This design was run with modified .lib files in place of the original ASAP7 PDK's. Gate delays, capacitances and power were changed (see the excerpt below), so these are not the results of the original ASAP7. The PDK's .lef, .gds and wire RC files are unchanged.

$ cat src/rtl/lane_serializer.sv
// Per-lane parallel-to-serial stage: accepts 8-bit symbols on valid/ready and shifts them out MSB-first,
// covering reset-time lane sync with COM symbols and data gaps with alternating COM/IDL filler.
module lane_serializer #(
    parameter int                DATA_W         = 8,
    parameter logic [DATA_W-1:0] COM_SYM        = 8'hBC,
    parameter logic [DATA_W-1:0] IDL_SYM        = 8'h7C,
    parameter int                SYNC_COM_COUNT = 4
) (
    input  logic              clk,
    input  logic              reset,
    input  logic [DATA_W-1:0] in_data,
    input  logic              in_valid,
    output logic              in_ready,
    output logic              out_bit,
    output logic              out_sym_start,
    output logic              out_active
);

    localparam int                SYNC_W    = $clog2(SYNC_COM_COUNT + 1);
    localparam logic [SYNC_W-1:0] SYNC_LAST = SYNC_W'(SYNC_COM_COUNT - 1);
    localparam logic [0:0]        ST_SYNC   = 1'b0;
    localparam logic [0:0]        ST_RUN    = 1'b1;
    localparam logic [2:0]        BIT_LAST  = 3'd7;

    logic [DATA_W-1:0] shift_reg;
    logic [2:0]        bit_cnt;
    logic [0:0]        state;
    logic [SYNC_W-1:0] sync_cnt;
    logic              idle_phase;
    logic              sym_is_data;

    function automatic logic [DATA_W-1:0] filler_sym(input logic phase);
        return phase ? IDL_SYM : COM_SYM;
    endfunction

    // Boundary cycle (bit_cnt==7) loads the next symbol; every other cycle shifts one bit out
    always_ff @(posedge clk or posedge reset) begin
        if (reset) begin
            shift_reg   <= '0;
            bit_cnt     <= BIT_LAST;
            state       <= ST_SYNC;
            sync_cnt    <= '0;
            idle_phase  <= 1'b0;
            sym_is_data <= 1'b0;
        end else if (bit_cnt == BIT_LAST) begin
            bit_cnt <= 3'd0;
            if (state == ST_SYNC) begin
                shift_reg   <= COM_SYM;
                sym_is_data <= 1'b0;
                sync_cnt    <= sync_cnt + 1'b1;
                if (sync_cnt == SYNC_LAST) begin
                    state      <= ST_RUN;
                    idle_phase <= 1'b1;
                end
            end else if (in_valid) begin
                shift_reg   <= in_data;
                sym_is_data <= 1'b1;
                idle_phase  <= 1'b0;
            end else begin
                shift_reg   <= filler_sym(idle_phase);
                sym_is_data <= 1'b0;
                idle_phase  <= ~idle_phase;
            end
        end else begin
            shift_reg <= {shift_reg[DATA_W-2:0], 1'b0};
            bit_cnt   <= bit_cnt + 3'd1;
        end
    end

    assign out_bit       = shift_reg[DATA_W-1];
    assign out_sym_start = (bit_cnt == 3'd0) && !reset;
    assign out_active    = sym_is_data;
    assign in_ready      = (state == ST_RUN) && (bit_cnt == BIT_LAST);

endmodule

$ cat config.mk
export PLATFORM = asap7
export DESIGN_NAME = lane_serializer
export DESIGN_NICKNAME = d
export VERILOG_FILES = /design/src/rtl/lane_serializer.sv
export SDC_FILE = /design/constraint.sdc
export NUM_CORES = 1
export LEC_CHECK = 0
export ABC_AREA = 1
export BUFFER_PORTS_ARGS = -buffer_cell BUFx4_ASAP7_75t_R
export CAP_MARGIN = 20
export CORE_UTILIZATION = 51
export CORNER = TC
export DETAILED_ROUTE_END_ITERATION = 8
export PLACE_DENSITY = 0.74
export RECOVER_POWER = 50
export SYNTH_ARGS = -nofsm -noshare
export SYNTH_HDL_FRONTEND = slang
export SYNTH_SLANG_ARGS = --single-unit
export TC_NLDM_LIB_FILES = /design/modified/asap7sc7p5t_AO_RVT_TT_nldm_211120.lib /design/modified/asap7sc7p5t_INVBUF_RVT_TT_nldm_220122.lib /design/modified/asap7sc7p5t_OA_RVT_TT_nldm_211120.lib /design/modified/asap7sc7p5t_SIMPLE_RVT_TT_nldm_211120.lib /design/modified/asap7sc7p5t_SEQ_RVT_TT_nldm_220123.lib
$ cat constraint.sdc
# times in ps, capacitances in fF
create_clock -name clk -period 345 [get_ports clk]
set_input_delay 34.5 -clock clk [delete_from_list [all_inputs] [get_ports clk]]
set_output_delay 34.5 -clock clk [all_outputs]
set_load 10 [all_outputs]
$ cat asap7_excerpts/config.mk
# Excerpt of asap7/config.mk
# The design's config.mk overrides what is set with ?=.
export DONT_USE_CELLS          = *x1p*_ASAP7* *xp*_ASAP7*
export DONT_USE_CELLS          += SDF* ICG*
export IO_PLACER_H             ?= M4
export IO_PLACER_V             ?= M5
export PLACE_DENSITY ?= 0.60
export MIN_ROUTING_LAYER       ?= M2
export MIN_CLK_ROUTING_LAYER   ?= M4
export MAX_ROUTING_LAYER       ?= M7
$ cat asap7_excerpts/tech.lef
# Excerpt of asap7/lef/asap7_tech_1x_201209.lef
LAYER M1
  TYPE ROUTING ;
  DIRECTION VERTICAL ;
  PITCH 0.036 ;
  WIDTH 0.018 ;
END M1
LAYER M2
  TYPE ROUTING ;
  DIRECTION HORIZONTAL ;
  WIDTH 0.018 ;
  PITCH 0.045 0.036 ;
END M2
LAYER M3
  TYPE ROUTING ;
  DIRECTION VERTICAL ;
  PITCH 0.036 ;
  WIDTH 0.018 ;
END M3
LAYER M4
  TYPE ROUTING ;
  DIRECTION HORIZONTAL ;
  PITCH 0.048 ;
  WIDTH 0.024 ;
END M4
LAYER M5
  TYPE ROUTING ;
  DIRECTION VERTICAL ;
  PITCH 0.048 ;
  WIDTH 0.024 ;
END M5
LAYER M6
  TYPE ROUTING ;
  DIRECTION HORIZONTAL ;
  PITCH 0.064 ;
  WIDTH 0.032 ;
END M6
LAYER M7
  TYPE ROUTING ;
  DIRECTION VERTICAL ;
  PITCH 0.064 ;
  WIDTH 0.032 ;
  TYPE ROUTING ;
  DIRECTION VERTICAL ;
END M7
# Excerpt of asap7/lef/asap7sc7p5t_28_R_1x_220121a.lef
SITE asap7sc7p5t
  CLASS CORE ;
  SIZE 0.054 BY 0.270 ;
END asap7sc7p5t
$ cat asap7_excerpts/setRC.tcl
# Excerpt of asap7/setRC.tcl
# kohm/um and fF/um, for estimates until the routed wires are extracted.
set_layer_rc -layer M2 -resistance 4.62311E-02 -capacitance 1.84542E-01
set_layer_rc -layer M3 -resistance 3.63251E-02 -capacitance 1.53955E-01
set_layer_rc -layer M4 -resistance 2.03083E-02 -capacitance 1.89434E-01
set_layer_rc -layer M5 -resistance 1.93005E-02 -capacitance 1.71593E-01
set_layer_rc -layer M6 -resistance 1.18619E-02 -capacitance 1.76146E-01
set_layer_rc -layer M7 -resistance 1.25311E-02 -capacitance 1.47030E-01
set_wire_rc -signal -resistance 3.23151E-02 -capacitance 1.73323E-01
set_wire_rc -clock -resistance 5.13971E-02 -capacitance 1.44549E-01
$ cat asap7_excerpts/modified/cells.lib
/* modified .lib (not the original values) */
/* An excerpt, not the whole library; the values are the modified ones that the flow read. Cells:
   for some kinds of gate, the type with the most instances after synthesis of the first run. Some
   cells of the worst setup path after layout of the first run are included. Some of that path's
   arcs have their delay table, with only the index points near the path's slews and loads. The
   other tables are samples, cut to their first index points. Units and nominal conditions, the same
   in each file, are given once. Other cells, attributes and tables are omitted. */
/* /design/modified/asap7sc7p5t_AO_RVT_TT_nldm_211120.lib (modified) */
library (asap7sc7p5t_AO_RVT_TT_nldm_211120) {
  delay_model : table_lookup;
  capacitive_load_unit (1,ff);
  leakage_power_unit : "1pW";
  time_unit : "1ps";
  voltage_unit : "1V";
  nom_voltage : 0.7;
  lu_table_template (delay_template_7x7_x1) {
    variable_1 : input_net_transition;
    variable_2 : total_output_net_capacitance;
  }
  cell (AO21x1_ASAP7_75t_R) {
    area : 0.08748;
    leakage_power () {
      value : 141.96;
    }
    pin (Y) {
      direction : output;
      function : "(A1 * A2) + (B)";
      timing () {
        related_pin : "A1";
        timing_sense : positive_unate;
        timing_type : combinational;
        cell_rise (delay_template_7x7_x1) {
          index_1 ("5, 10, 20");
          index_2 ("0.72, 1.44");
          values ( \
            "22.2136, 26.5736", \
            "23.6896, 28.0475", \
            "26.4009, 30.7634" \
          );
        }
      }
    }
    pin (A1) {
      direction : input;
      capacitance : 0.66167;
    }
    pin (A2) {
      direction : input;
      capacitance : 0.678324;
    }
    pin (B) {
      direction : input;
      capacitance : 0.679177;
    }
  }
}
/* /design/modified/asap7sc7p5t_INVBUF_RVT_TT_nldm_220122.lib (modified) */
library (asap7sc7p5t_INVBUF_RVT_TT_nldm_211120) {
  lu_table_template (delay_template_7x7_x1) {
    variable_1 : input_net_transition;
    variable_2 : total_output_net_capacitance;
  }
  cell (BUFx2_ASAP7_75t_R) {
    area : 0.0729;
    leakage_power () {
      value : 199.182;
    }
    pin (Y) {
      direction : output;
      function : "A";
    }
    pin (A) {
      direction : input;
      capacitance : 0.480851;
    }
  }
  cell (BUFx4_ASAP7_75t_R) {
    area : 0.10206;
    pin (Y) {
      direction : output;
      function : "A";
      timing () {
        related_pin : "A";
        timing_sense : positive_unate;
        timing_type : combinational;
        cell_fall (delay_template_7x7_x1) {
          index_1 ("20, 40, 80");
          index_2 ("5.76, 11.52");
          values ( \
            "33.0036, 38.5893", \
            "39.9921, 45.568", \
            "51.5398, 57.3214" \
          );
        }
      }
    }
    pin (A) {
      direction : input;
      capacitance : 0.484876;
    }
  }
  cell (INVx1_ASAP7_75t_R) {
    area : 0.04374;
    leakage_power () {
      value : 62.9253;
    }
    pin (Y) {
      direction : output;
      function : "!A";
      timing () {
        related_pin : "A";
        timing_sense : negative_unate;
        timing_type : combinational;
        cell_rise (delay_template_7x7_x1) {
          index_1 ("5, 10");
          index_2 ("0.72, 1.44, 2.88");
          values ( \
            "7.59787, 10.8254, 17.1331", \
            "9.5693, 12.7775, 19.0442" \
          );
        }
      }
    }
    pin (A) {
      direction : input;
      capacitance : 0.719116;
    }
  }
}
/* /design/modified/asap7sc7p5t_OA_RVT_TT_nldm_211120.lib (modified) */
library (asap7sc7p5t_OA_RVT_TT_nldm_211120) {
  lu_table_template (delay_template_7x7_x1) {
    variable_1 : input_net_transition;
    variable_2 : total_output_net_capacitance;
  }
  cell (OAI21x1_ASAP7_75t_R) {
    area : 0.11664;
    leakage_power () {
      value : 156.895;
    }
    pin (Y) {
      direction : output;
      function : "(!A1 * !A2) + (!B)";
      timing () {
        related_pin : "A1";
        timing_sense : negative_unate;
        timing_type : combinational;
        cell_rise (delay_template_7x7_x1) {
          index_1 ("5, 10, 20");
          index_2 ("0.72, 1.44, 2.88");
          values ( \
            "13.6377, 17.3994, 24.8651", \
            "15.6402, 19.4396, 26.9524", \
            "19.7937, 23.7904, 31.3293" \
          );
        }
      }
    }
    pin (A1) {
      direction : input;
      capacitance : 0.978912;
    }
    pin (A2) {
      direction : input;
      capacitance : 0.838197;
    }
    pin (B) {
      direction : input;
      capacitance : 1.10061;
    }
  }
}
/* /design/modified/asap7sc7p5t_SIMPLE_RVT_TT_nldm_211120.lib (modified) */
library (asap7sc7p5t_SIMPLE_RVT_TT_nldm_211120) {
  lu_table_template (delay_template_7x7_x1) {
    variable_1 : input_net_transition;
    variable_2 : total_output_net_capacitance;
  }
  power_lut_template (power_template_7x7_x1) {
    variable_1 : input_transition_time;
    variable_2 : total_output_net_capacitance;
  }
  cell (AND2x2_ASAP7_75t_R) {
    area : 0.08748;
    leakage_power () {
      value : 194.722;
    }
    pin (Y) {
      direction : output;
      function : "(A * B)";
      timing () {
        related_pin : "A";
        timing_sense : positive_unate;
        timing_type : combinational;
        cell_rise (delay_template_7x7_x1) {
          index_1 ("5, 10, 20");
          index_2 ("1.44, 2.88, 5.76");
          values ( \
            "21.9762, 26.0286, 33.0692", \
            "23.3461, 27.3862, 34.454", \
            "25.9569, 29.9901, 37.0399" \
          );
        }
      }
    }
    pin (A) {
      direction : input;
      capacitance : 0.425327;
    }
    pin (B) {
      direction : input;
      capacitance : 0.463163;
    }
  }
  cell (NAND2x1_ASAP7_75t_R) {
    area : 0.08748;
    leakage_power () {
      value : 98.5343;
    }
    pin (Y) {
      direction : output;
      function : "(!A) + (!B)";
      internal_power () {
        related_pin : "B";
        rise_power (power_template_7x7_x1) {
          index_1 ("5, 10");
          index_2 ("0.72, 1.44");
          values ( \
            "0.246247, 0.256042", \
            "0.236559, 0.244234" \
          );
        }
      }
    }
    pin (A) {
      direction : input;
      capacitance : 0.782245;
    }
    pin (B) {
      direction : input;
      capacitance : 0.782361;
    }
  }
  cell (NAND2x2_ASAP7_75t_R) {
    area : 0.1458;
    pin (Y) {
      direction : output;
      function : "(!A) + (!B)";
      timing () {
        related_pin : "B";
        timing_sense : negative_unate;
        timing_type : combinational;
        cell_rise (delay_template_7x7_x1) {
          index_1 ("20, 40");
          index_2 ("11.52, 23.04");
          values ( \
            "34.0046, 56.8055", \
            "41.5917, 64.1862" \
          );
        }
      }
    }
    pin (A) {
      direction : input;
      capacitance : 1.51842;
    }
    pin (B) {
      direction : input;
      capacitance : 1.61122;
    }
  }
  cell (NOR2x1_ASAP7_75t_R) {
    area : 0.08748;
    leakage_power () {
      value : 95.1928;
    }
    pin (Y) {
      direction : output;
      function : "(!A * !B)";
      internal_power () {
        related_pin : "B";
        rise_power (power_template_7x7_x1) {
          index_1 ("5, 10");
          index_2 ("0.72, 1.44, 2.88");
          values ( \
            "0.257732, 0.262783, 0.266412", \
            "0.24956, 0.257333, 0.259489" \
          );
        }
      }
    }
    pin (A) {
      direction : input;
      capacitance : 1.06144;
    }
    pin (B) {
      direction : input;
      capacitance : 1.07821;
    }
  }
  cell (NOR2x2_ASAP7_75t_R) {
    area : 0.1458;
    pin (Y) {
      direction : output;
      function : "(!A * !B)";
      timing () {
        related_pin : "A";
        timing_sense : negative_unate;
        timing_type : combinational;
        cell_fall (delay_template_7x7_x1) {
          index_1 ("40, 80, 160");
          index_2 ("2.88, 5.76, 11.52");
          values ( \
            "22.1294, 28.2737, 38.1694", \
            "29.5557, 38.1132, 51.3072", \
            "40.125, 51.6485, 69.696" \
          );
        }
      }
    }
    pin (A) {
      direction : input;
      capacitance : 2.04664;
    }
    pin (B) {
      direction : input;
      capacitance : 2.17388;
    }
  }
  cell (OR2x2_ASAP7_75t_R) {
    area : 0.08748;
    leakage_power () {
      value : 205.755;
    }
    pin (Y) {
      direction : output;
      function : "(A) + (B)";
      timing () {
        related_pin : "A";
        timing_sense : positive_unate;
        timing_type : combinational;
        cell_rise (delay_template_7x7_x1) {
          index_1 ("5, 10");
          index_2 ("1.44, 2.88, 5.76");
          values ( \
            "21.8674, 25.8548, 32.9877", \
            "23.9525, 27.9587, 35.0949" \
          );
        }
      }
    }
    pin (A) {
      direction : input;
      capacitance : 0.532053;
    }
    pin (B) {
      direction : input;
      capacitance : 0.546802;
    }
  }
  cell (TIEHIx1_ASAP7_75t_R) {
    area : 0.04374;
    leakage_power () {
      value : 1.34155;
    }
    pin (H) {
      direction : output;
      function : "1";
    }
  }
  cell (XOR2x2_ASAP7_75t_R) {
    area : 0.16038;
    leakage_power () {
      value : 459.446;
    }
    pin (Y) {
      direction : output;
      function : "(A * !B) + (!A * B)";
      timing () {
        related_pin : "A";
        timing_sense : positive_unate;
        timing_type : combinational;
        when : "!B";
        cell_rise (delay_template_7x7_x1) {
          index_1 ("5, 10");
          index_2 ("1.44, 2.88, 5.76");
          values ( \
            "23.0693, 26.9818, 33.6871", \
            "24.2774, 28.1872, 34.8924" \
          );
        }
      }
    }
    pin (A) {
      direction : input;
      capacitance : 1.07738;
    }
    pin (B) {
      direction : input;
      capacitance : 1.13728;
    }
  }
}
/* /design/modified/asap7sc7p5t_SEQ_RVT_TT_nldm_220123.lib (modified) */
library (asap7sc7p5t_SEQ_RVT_TT_nldm_220123) {
  lu_table_template (delay_template_7x7) {
    variable_1 : input_net_transition;
    variable_2 : total_output_net_capacitance;
  }
  power_lut_template (passive_power_template_7x1) {
    variable_1 : input_transition_time;
  }
  cell (DFFASRHQNx1_ASAP7_75t_R) {
    area : 0.37908;
    leakage_power () {
      value : 378.007;
    }
    pin (QN) {
      direction : output;
      function : "IQN";
      timing () {
        related_pin : "CLK";
        timing_sense : non_unate;
        timing_type : rising_edge;
        cell_rise (delay_template_7x7) {
          index_1 ("20, 40");
          index_2 ("2.88, 5.76");
          values ( \
            "64.4864, 77.4612", \
            "69.6146, 82.5931" \
          );
        }
      }
    }
    pin (CLK) {
      direction : input;
      capacitance : 0.486044;
      internal_power () {
        when : "(!D * !RESETN * !SETN * !QN)";
        rise_power (passive_power_template_7x1) {
          index_1 ("5, 10");
          values ( \
            "0.38717, 0.382957" \
          );
        }
      }
    }
    pin (D) {
      direction : input;
      capacitance : 0.589763;
    }
    pin (RESETN) {
      direction : input;
      capacitance : 0.776779;
    }
    pin (SETN) {
      direction : input;
      capacitance : 1.13342;
    }
    ff (IQN,IQNN) {
      clear : "!SETN";
      clocked_on : "CLK";
      next_state : "!D";
      preset : "!RESETN";
    }
  }
}
(results with the modified .lib)
After elaboration in Yosys (flattened, before gate mapping)

Index checks and enable logic that the tools add are counted.

Register bits after elaboration: 17
Output and inout bits: 4

Add/subtract/negate cells: 2
Equality and inequality tests: 2
Multiplexer cells: 12
Bitwise logic cells: 2
Reduce and logical (&&, ||, !) cells: 7

Operator list:

| kind                                                             | number |
|---|---|
| 8-bit two-way mux                                                | 4 |
| 1-bit two-way mux                                                | 7 |
| 3-bit by 1-bit adder with 3-bit output (second input constant)   | 2 |
| 2-bit AND reduction                                              | 2 |
| 3-bit by 2-bit == test with 1-bit output (second input constant) | 1 |
| 3-bit == test (second input constant)                            | 1 |
| 3-bit logical NOT                                                | 1 |
| 3-bit two-way mux                                                | 1 |
| 1-bit logical AND                                                | 2 |
| 1-bit inverter                                                   | 2 |
| 2-bit nonzero test                                               | 1 |
| 1-bit logical NOT                                                | 1 |

Depth between registers and ports, before layout

Gate-level depths: netlist of the first run.

Depth after elaboration: 4
Depth in mapped cells: 6

Least setup slack after synthesis of the first run

No wires, ideal clock.

Path kind: input to output
From: input port reset
To: output port out_sym_start
Arrival time: 195.6 ps
Required time: 310.5 ps
Path slack: 114.9 ps
Stages on the path: 2
Buffers on the path: 0
Cells stage by stage: INVx1 -> AND4x2

Cells in the longest elaborated chain, start to end: 2

Ends and longest elaborated chain:

| element           | line | source |
|---|---|---|
| start, declared   | 10   | `input logic reset,` |
| 1-bit logical NOT | 71   | `assign out_sym_start = (bit_cnt == 3'd0) && !reset;` |
| 1-bit logical AND | 71   |  |
| end, declared     | 15   | `output logic out_sym_start,` |

No other way between the ends.

Worst setup path in the final report of the first run

From: register bit_cnt[0]
To: output port in_ready

Cells in the longest elaborated chain, start to end: 2

Ends and longest elaborated chain:

| element                | line | source |
|---|---|---|
| start, declared        | 26   | `logic [2:0] bit_cnt;` |
| start signal, assigned | 66   | `bit_cnt <= bit_cnt + 3'd1;` |
| 3-bit == test          | 73   | `assign in_ready = (state == ST_RUN) && (bit_cnt == BIT_LAST);` |
| 1-bit logical AND      | 73   |  |
| end, declared          | 13   | `output logic in_ready,` |

No other way between the ends.

Cells and area after synthesis of the first run, for the excerpt's cell types

Instances and area:

| cell                         | number | area of all instances (um2) |
|---|---|---|
| DFFASRHQNx1                  | 17     | 6.444 |
| NAND2x1                      | 15     | 1.312 |
| INVx1                        | 13     | 0.569 |
| NOR2x1                       | 11     | 0.962 |
| OAI21x1                      | 5      | 0.583 |
| XOR2x2                       | 4      | 0.642 |
| AND2x2                       | 4      | 0.350 |
| NAND2x2                      | 2      | 0.292 |
| NOR2x2                       | 2      | 0.292 |
| AO21x1                       | 2      | 0.175 |
| OR2x2                        | 1      | 0.087 |
| BUFx2                        | 1      | 0.073 |
| TIEHIx1                      | 1      | 0.044 |
| types not in the excerpt (6) | 7      | 0.948 |
| total                        | 85     | 12.772 |

Slew, load and delay along the final worst setup path of the first run

Extracted parasitics: loads include the wires, and delays are computed at the effective capacitance, not at the whole load.

Path kind: register to output
Clock arrival at the launching flip-flop: 41.9 ps

Arc by arc:

| cell        | pins    | edge in and out | input wire delay (ps) | slew at the input (ps) | output load (fF) | cell delay (ps) | arrival at the output (ps) |
|---|---|---|---|---|---|---|---|
| DFFASRHQNx1 | CLK->QN | rise->rise      | 0.0                   | 29.9                   | 4.34             | 73.4            | 115.3 |
| NOR2x2      | A->Y    | rise->fall      | 0.5                   | 49.2                   | 4.28             | 27.0            | 142.7 |
| NAND2x2     | B->Y    | fall->rise      | 0.3                   | 29.0                   | 11.63            | 36.7            | 179.7 |
| NOR2x1      | B->Y    | rise->fall      | 1.5                   | 60.3                   | 0.79             | 18.4            | 199.6 |
| BUFx4       | A->Y    | fall->fall      | 0.1                   | 20.7                   | 10.23            | 36.9            | 236.7 |

Arrival time: 237.8 ps
Required time: 310.5 ps
Path slack: 72.7 ps

(results with the modified .lib)
==> results of run 1 <==
## worst max path at each step
| stage | end | startpoint | slack, ps |
|---|---|---|---|
| after floorplan | out_sym_start | reset | 115 |
| after global placement | shift_reg[5] | bit_cnt[0] | 119 |
| after detailed placement | shift_reg[4] | bit_cnt[0] | 114 |
| after CTS | in_ready | bit_cnt[0] | 71 |
| after global routing | in_ready | bit_cnt[0] | 61 |
| final | in_ready | bit_cnt[0] | 73 |
## metal layers
layer  global-route usage [%]  up-vias  share of wire, %
M7                          0        -                 0
M6                          0        0                 0
M5                       1.89        2               4.1
M4                       2.36       10               8.8
M3                       9.44       31                49
M2                       10.2      410                37
M1                          -      300                 -
## layout make-up
class | instances | area (sq um) | share of cell area, %
Tap cell | 36 | 1.05 | 6.47
Inverter | 15 | 0.831 | 5.12
Timing Repair Buffer | 15 | 1.50 | 9.25
Clock buffer | 3 | 0.219 | 1.35
Clock inverter | 1 | 0.0583 | 0.359
Tie cell | 17 | 0.744 | 4.58
Sequential cell | 17 | 6.44 | 39.7
Multi-Input combinational cell | 51 | 5.38 | 33.2
## power by group through the flow
stage / registers (mW) / clock network (mW) / logic, mW
2_1_floorplan: 0.0666 / 0 / 0.00828
3_3_place_gp: 0.0666 / 0 / 0.0148
3_5_place_dp: 0.0666 / 0 / 0.0148
4_1_cts: 0.0646 / 0.0341 / 0.0149
5_1_grt: 0.0646 / 0.0362 / 0.0153
6_report: 0.0646 / 0.0338 / 0.0147
## logic make-up (layout without fill, tap and decap cells)
family | after synthesis | in the layout | share of synthesized area (%)
and+or+nand+nor | 39 | 39 | 29.9
AOI/OAI and AO/OA | 7 | 7 | 5.94
other | 1 | 17 | 0.342
xor gates and xnor gates | 5 | 5 | 6.28
buffers and inverters | 16 | 34 | 7.08
DFF | 17 | 17 | 50.5
## metrics by stage
step / std cells / setup slack, ps / hold WS, ps / area, sq um / util, %
final: 155 / 72.7 / 13.1 / 16.2 / 67.2
after global placement: 151 / 119 / 54.5 / 16.0 / 66.1
after CTS: 155 / 71.4 / 13.2 / 16.2 / 67.3
after floorplan: 101 / 115 / 39.2 / 13.5 / -
after detailed placement: 151 / 114 / 55.4 / 16.0 / 66.1
after global routing: 155 / 61.1 / 11.3 / 16.2 / 67.2
## cell usage in the layout, fill, tap and decap left out
cell type     n
AND2x2        4
AND3x1        1
AND4x2        1
AO21x1        2
BUFx2         4
BUFx4        14
DFFASRHQNx1  17
INVx1        13
INVx2         1
INVx6         1
INVx8         1
NAND2x1      15
NAND2x2       2
NAND3x1       2
NOR2x1       11
NOR2x2        2
OAI21x1       5
OR2x2         1
TIEHIx1      17
XNOR2x2       1
XOR2x2        4
==> metrics.md, run 1 <==
| Metric | Value |
|---|---|
| # diodes | 0 |
| Setup TNS | 0 ps |
| Via Count | 753 |
| R2R depth | 6 |
| Gr ovfl total | 0 |
| # clock sinks | 17 |
| Gates resized, CTS repair | 0 |
| Ys flop type | DFFASRHQNx1 |
| Clock Path Buffers | 2 |
| Crit Path Max Fanout | 9 |
| Crit. End Element | output pin |
| Mean Syn Cell Area | approximately 0.15 sq um |
| GP Congestion | approximately 0.48 |
| Fin nets | approximately 130 |
| Period Utilization, post-route | about 79% |
| Postcts setup bufs | 0 |
| Mapped Cells | 85 |
| CTS H-tree lvls | 1 |
| Critical Path Max Stage Delay | roughly 73 ps |
| Top post-synthesis cells by area | DFFASRHQNx1 (50%), NAND2x1 (10%), NOR2x1 (7.5%) |
| Crit start category | flip-flop |
| Setup CP Type | flip-flop to output pin |
| Final Setup Violations | 0 |
| WL final | ~170 um |
| Reg2reg end | shift_reg[2] |
| Area grow syn2layout | 27.1% |
| Most area-hungry cell type in the Yosys netlist | DFFASRHQNx1 |
| Wire length on M4 | ~15 um |
| Starting DRT DRC Count | 21 |
| Worst path top cell family by delay | simple AND/OR/NAND/NOR gates |
| RR Startpoint | bit_cnt[0] |
| Share of layout cells above drive strength 1 | a little under a third |
| Clock Power Share | roughly 30% |
| Top cell type's share of synthesized area | about half |
| Tightest Pin Transition | 77.9 ps |
| Port buffer count | 14 |
| Hold Path Depth | 2 |
| Clock transition at path regs | about 30 ps |
| Status | finished clean |
| CP Depth | 4 |
| RSZ-0062 raised after global routing | false |
| Fmax | approximately 3.7 GHz |
| WP data required | between 300 and 400 ps |
| Cell internal pwr | approximately 0.086 mW |
| PD cells | about 7000 nW/um^2 |
| CP Data Arrival Time | 238 ps |
| Max FFs per register | 8 |
| Mapped Area | about 13 sq um |
| Hold Buf Count CTS | 0 |
| Core Area | roughly 24 sq um |
| Hold Fails Final Rpt | 0 |
| Most frequent cell after synthesis | DFFASRHQNx1 |
| Max-Cap Viols | 0 |
| Combinational Power Share | between 10% and 20% |
| IR drop worst, VDD | around 3500 uV |
| First-pass GRT wire length | between 300 and 400 um |
| Worst slew margin | roughly three quarters |
| # rows | 18 |
| Post-DP HPWL | approximately 140 um |
| GRT Total Usage | 4.85% |
| Sequential fraction of the synthesis area | 50.5% |
| Yosys synthesis warning count | 1 |
| Distinct cells, synth | 19 |
| Die height | approximately 7 um |
| Pwr Total | 0.113 mW |
| DRC | 0 |
| Io pins | 15 |
| Worst path slowest cell | DFFASRHQNx1 |
| Reg2Reg Setup Slack | about 110 ps |
| Vias in the first global route | about 740 |
| Wire length per cell | ~1.1 um |
| Max-slew violations | 0 |
| Worst path bufs/invs | 1 |
| Skew final | around 3.4 ps |
| Die W | roughly 7 um |
| Post-route ant nets | 0 |
| Seq cells post-synth | 17 |
| Number of fill cells | about 140 |
| Clk Tree Root Cell | BUFx2 |
| Routed vias/inst | about 4.9 |
| Initial Util | 52.9% |
| Full die area | between 40 and 50 sq um |
| Leak Pwr | approximately 16 nW |
| Switching Fraction | 23.8% |
| Post-synthesis async set-or-reset flop share | 100% |
| Cell Chain, Critical Path | NOR2x2, NAND2x2, NOR2x1, BUFx4 |
| Commonest cells post-synth | DFFASRHQNx1 (17), NAND2x1 (15), INVx1 (13) |
| Routed wl M3 | about 84 um |
| Hold Path Class | primary input to flip-flop |
| M2 Wirelength | between 60 and 70 um |
| Sequential Power Share | a little under three fifths |
| DR pass1 iterations | 3 |
| Worst skew pair latency | between 40 and 50 ps |
| CTS tree | done |
| Largest net degree at the start of global routing | 19 |
| Crit path time final | approximately 270 ps |
| TritonCTS Buffers | 3 |
| P_sw | 0.0270 mW |
| Hold path startpoint | in_data[0] |
| Hold EP | shift_reg[0] |
Note: power is estimated with default switching activity, not from simulation.
==> inputs of run 2 (changes only) <==
- clock period: 345 -> 275 ps (I/O delays scaled with it)
(results with the modified .lib)
==> metrics.md, run 2 (same netlist as run 1, synthesis figures left out) <==
| Metric | Value |
|---|---|
| Vias in the first global route | 757 (+2.2%) |
| # rows | 18 (unchanged) |
| Number of fill cells | 143 (+1.4%) |
| # diodes | 0 (unchanged) |
| Die W | 7.00 um (unchanged) |
| Starting DRT DRC Count | 14 (-33%) |
| Wire length per cell | 1.12 um (+1.7%) |
| Io pins | 15 (unchanged) |
| Clock transition at path regs | 30 ps (about the same) |
| Full die area | 49.1 sq um (unchanged) |
| FF+latch area | 6.44 sq um (unchanged) |
| Worst slew margin | 76.3% (+0.63 points) |
| CTS H-tree lvls | 1 (unchanged) |
| # clock sinks | 17 (unchanged) |
| Fin nets | 132 (+0.76%) |
| Core Area | 24.1 sq um (unchanged) |
| Most frequent cells in the layout | DFFASRHQNx1 (17), TIEHIx1 (17), NAND2x1 (15) |
| PD cells | 8710 nW/um^2 (+25%) |
| Crit path time final | 263 ps |
| Area grow syn2layout | 27.7% |
| First-pass GRT wire length | 312 um (+0.97%) |
| Gates resized, CTS repair | 0 (unchanged) |
| Post-layout util | 67.6% (+0.36 points) |
| DR pass1 iterations | 2 (-1) |
| RSZ-0062 raised after global routing | false |
| Post-route ant nets | 0 (unchanged) |
| Via Count | 775 (+2.9%) |
| Setup TNS | 0 ps (unchanged) |
| Post-DP HPWL | 142 um (+2.8%) |
| Routed vias/inst | 4.97 (+2.3%) |
| Skew final | 3.24 ps (-0.173 ps) |
| Die height | 7.00 um (unchanged) |
| Postcts setup bufs | 0 (unchanged) |
| Period Utilization, post-route | a little over nine tenths |
| Share of layout cells above drive strength 1 | 30.8% (+0.58 points) |
| CP Data Arrival Time | 236 ps (-2 ps) |
| Multi-input logic area | 5.38 sq um (unchanged) |
| Final Setup Violations | 0 (unchanged) |
| Crit. End Element | output pin |
| Port buffer count | 14 (unchanged) |
| GP Congestion | 0.484 (about the same) |
| TritonCTS Buffers | 3 (unchanged) |
| GRT Total Usage | 4.95% (+0.11 points) |
| Hold Buf Count CTS | 0 (unchanged) |
| Hold Worst Slack | 5.40 ps (-7.70 ps) |
| DRC | 0 (unchanged) |
| WP data required | 248 ps (-63 ps) |
| Gr ovfl total | 0 (unchanged) |
| Status | finished clean |
| Max-slew violations | 0 (unchanged) |
| Max-Cap Viols | 0 (unchanged) |
| Clock Path Buffers | 2 (unchanged) |
| IR drop worst, VDD | 3840 uV (+11%) |
| Setup CP Type | flip-flop to output pin |
| Final WS setup | 11.7 ps (-61.0 ps) |
| Tightest Pin Transition | 75.8 ps (-2.01 ps) |
| Max FFs per register | 8 (unchanged) |
| Fmax | between 3 and 4 GHz |
| CTS tree | done |
| Initial Util | 52.9% (unchanged) |
| Leak Pwr | 15.9 nW (+1.9%) |
| Largest net degree at the start of global routing | 18 (-1) |
| Pre-CTS setup slack | 43.5 ps (-70.0 ps) |
| Hold Path Class | primary input to flip-flop |
| Clk Tree Root Cell | BUFx2 |
| Crit Path Max Fanout | 9 (unchanged) |
| Crit start category | flip-flop |
| Worst skew pair latency | 42 ps (about the same) |
| Hold Fails Final Rpt | 0 (unchanged) |
| WL final | 174 um (+2.4%) |
run 2: cell count changes in the layout (fill, tap and decap cells not counted):
cell	delta
BUFx3	+1
run 2: through the flow:
stage | std cells | total power, mW | instance area [sq um]
final | 156 | 0.142 | 16.3
after global routing | 156 | 0.146 | 16.3
after CTS | 155 | 0.143 | 16.2
after detailed placement | 151 | 0.102 | 16.0
after global placement | 151 | 0.102 | 16.0
after floorplan | 101 | 0.0939 | 13.5
run 2: critical path, cell delays in order, from the launching register on:
cell and delay, ps:
DFFASRHQNx1 73, NOR2x2 24, NAND2x2 38, NOR2x1 18, BUFx4 37
run 2: per-layer routing:
metal / share of wire (%) / wire, um / vias to the layer above / global-route usage (%)
M1: - / - / 302 / -
M3: 48 / 84 / 38 / 9.44
M7: 0 / 0 / - / 0
M4: 8.0 / 14 / 12 / 2.11
M5: 4.6 / 8 / 0 / 2.58
M2: 39 / 67 / 423 / 10.4
M6: 0 / 0 / 0 / 0
run 2: power breakdown:
| part | switching, mW | internal (mW) |
|---|---|---|
| sequential | 0.000640 | 0.0804 |
| clock | 0.0245 | 0.0181 |
| combinational | 0.00890 | 0.00956 |
| total | 0.0340 | 0.108 |
run 2: area by class of cell:
cell class / count / area share [%]
clock buffers: 3 / 1.34
clock inverters: 1 / 0.357
inverters: 15 / 5.09
multi-input cells: 51 / 33.0
flip-flops and latches: 17 / 39.5
well taps: 36 / 6.43
tie cells: 17 / 4.56
repair buffers: 16 / 9.74
run 2: path summary, 6_finish.rpt:
| check | to | start | slack (ps) | cells after the start |
|---|---|---|---|---|
| setup / recovery | in_ready | bit_cnt[1] | 12 | 4 |
| hold / removal | shift_reg[0] | in_data[0] | 5 | 2 |
| setup reg to reg | shift_reg[2] | bit_cnt[1] | 46 | 6 |
| hold reg to reg | bit_cnt[0] | bit_cnt[0] | 52 | 0 |
| max in group asynchronous | bit_cnt[1] | reset | 205 | 3 |
| min in group asynchronous | shift_reg[4] | reset | 25 | 3 |
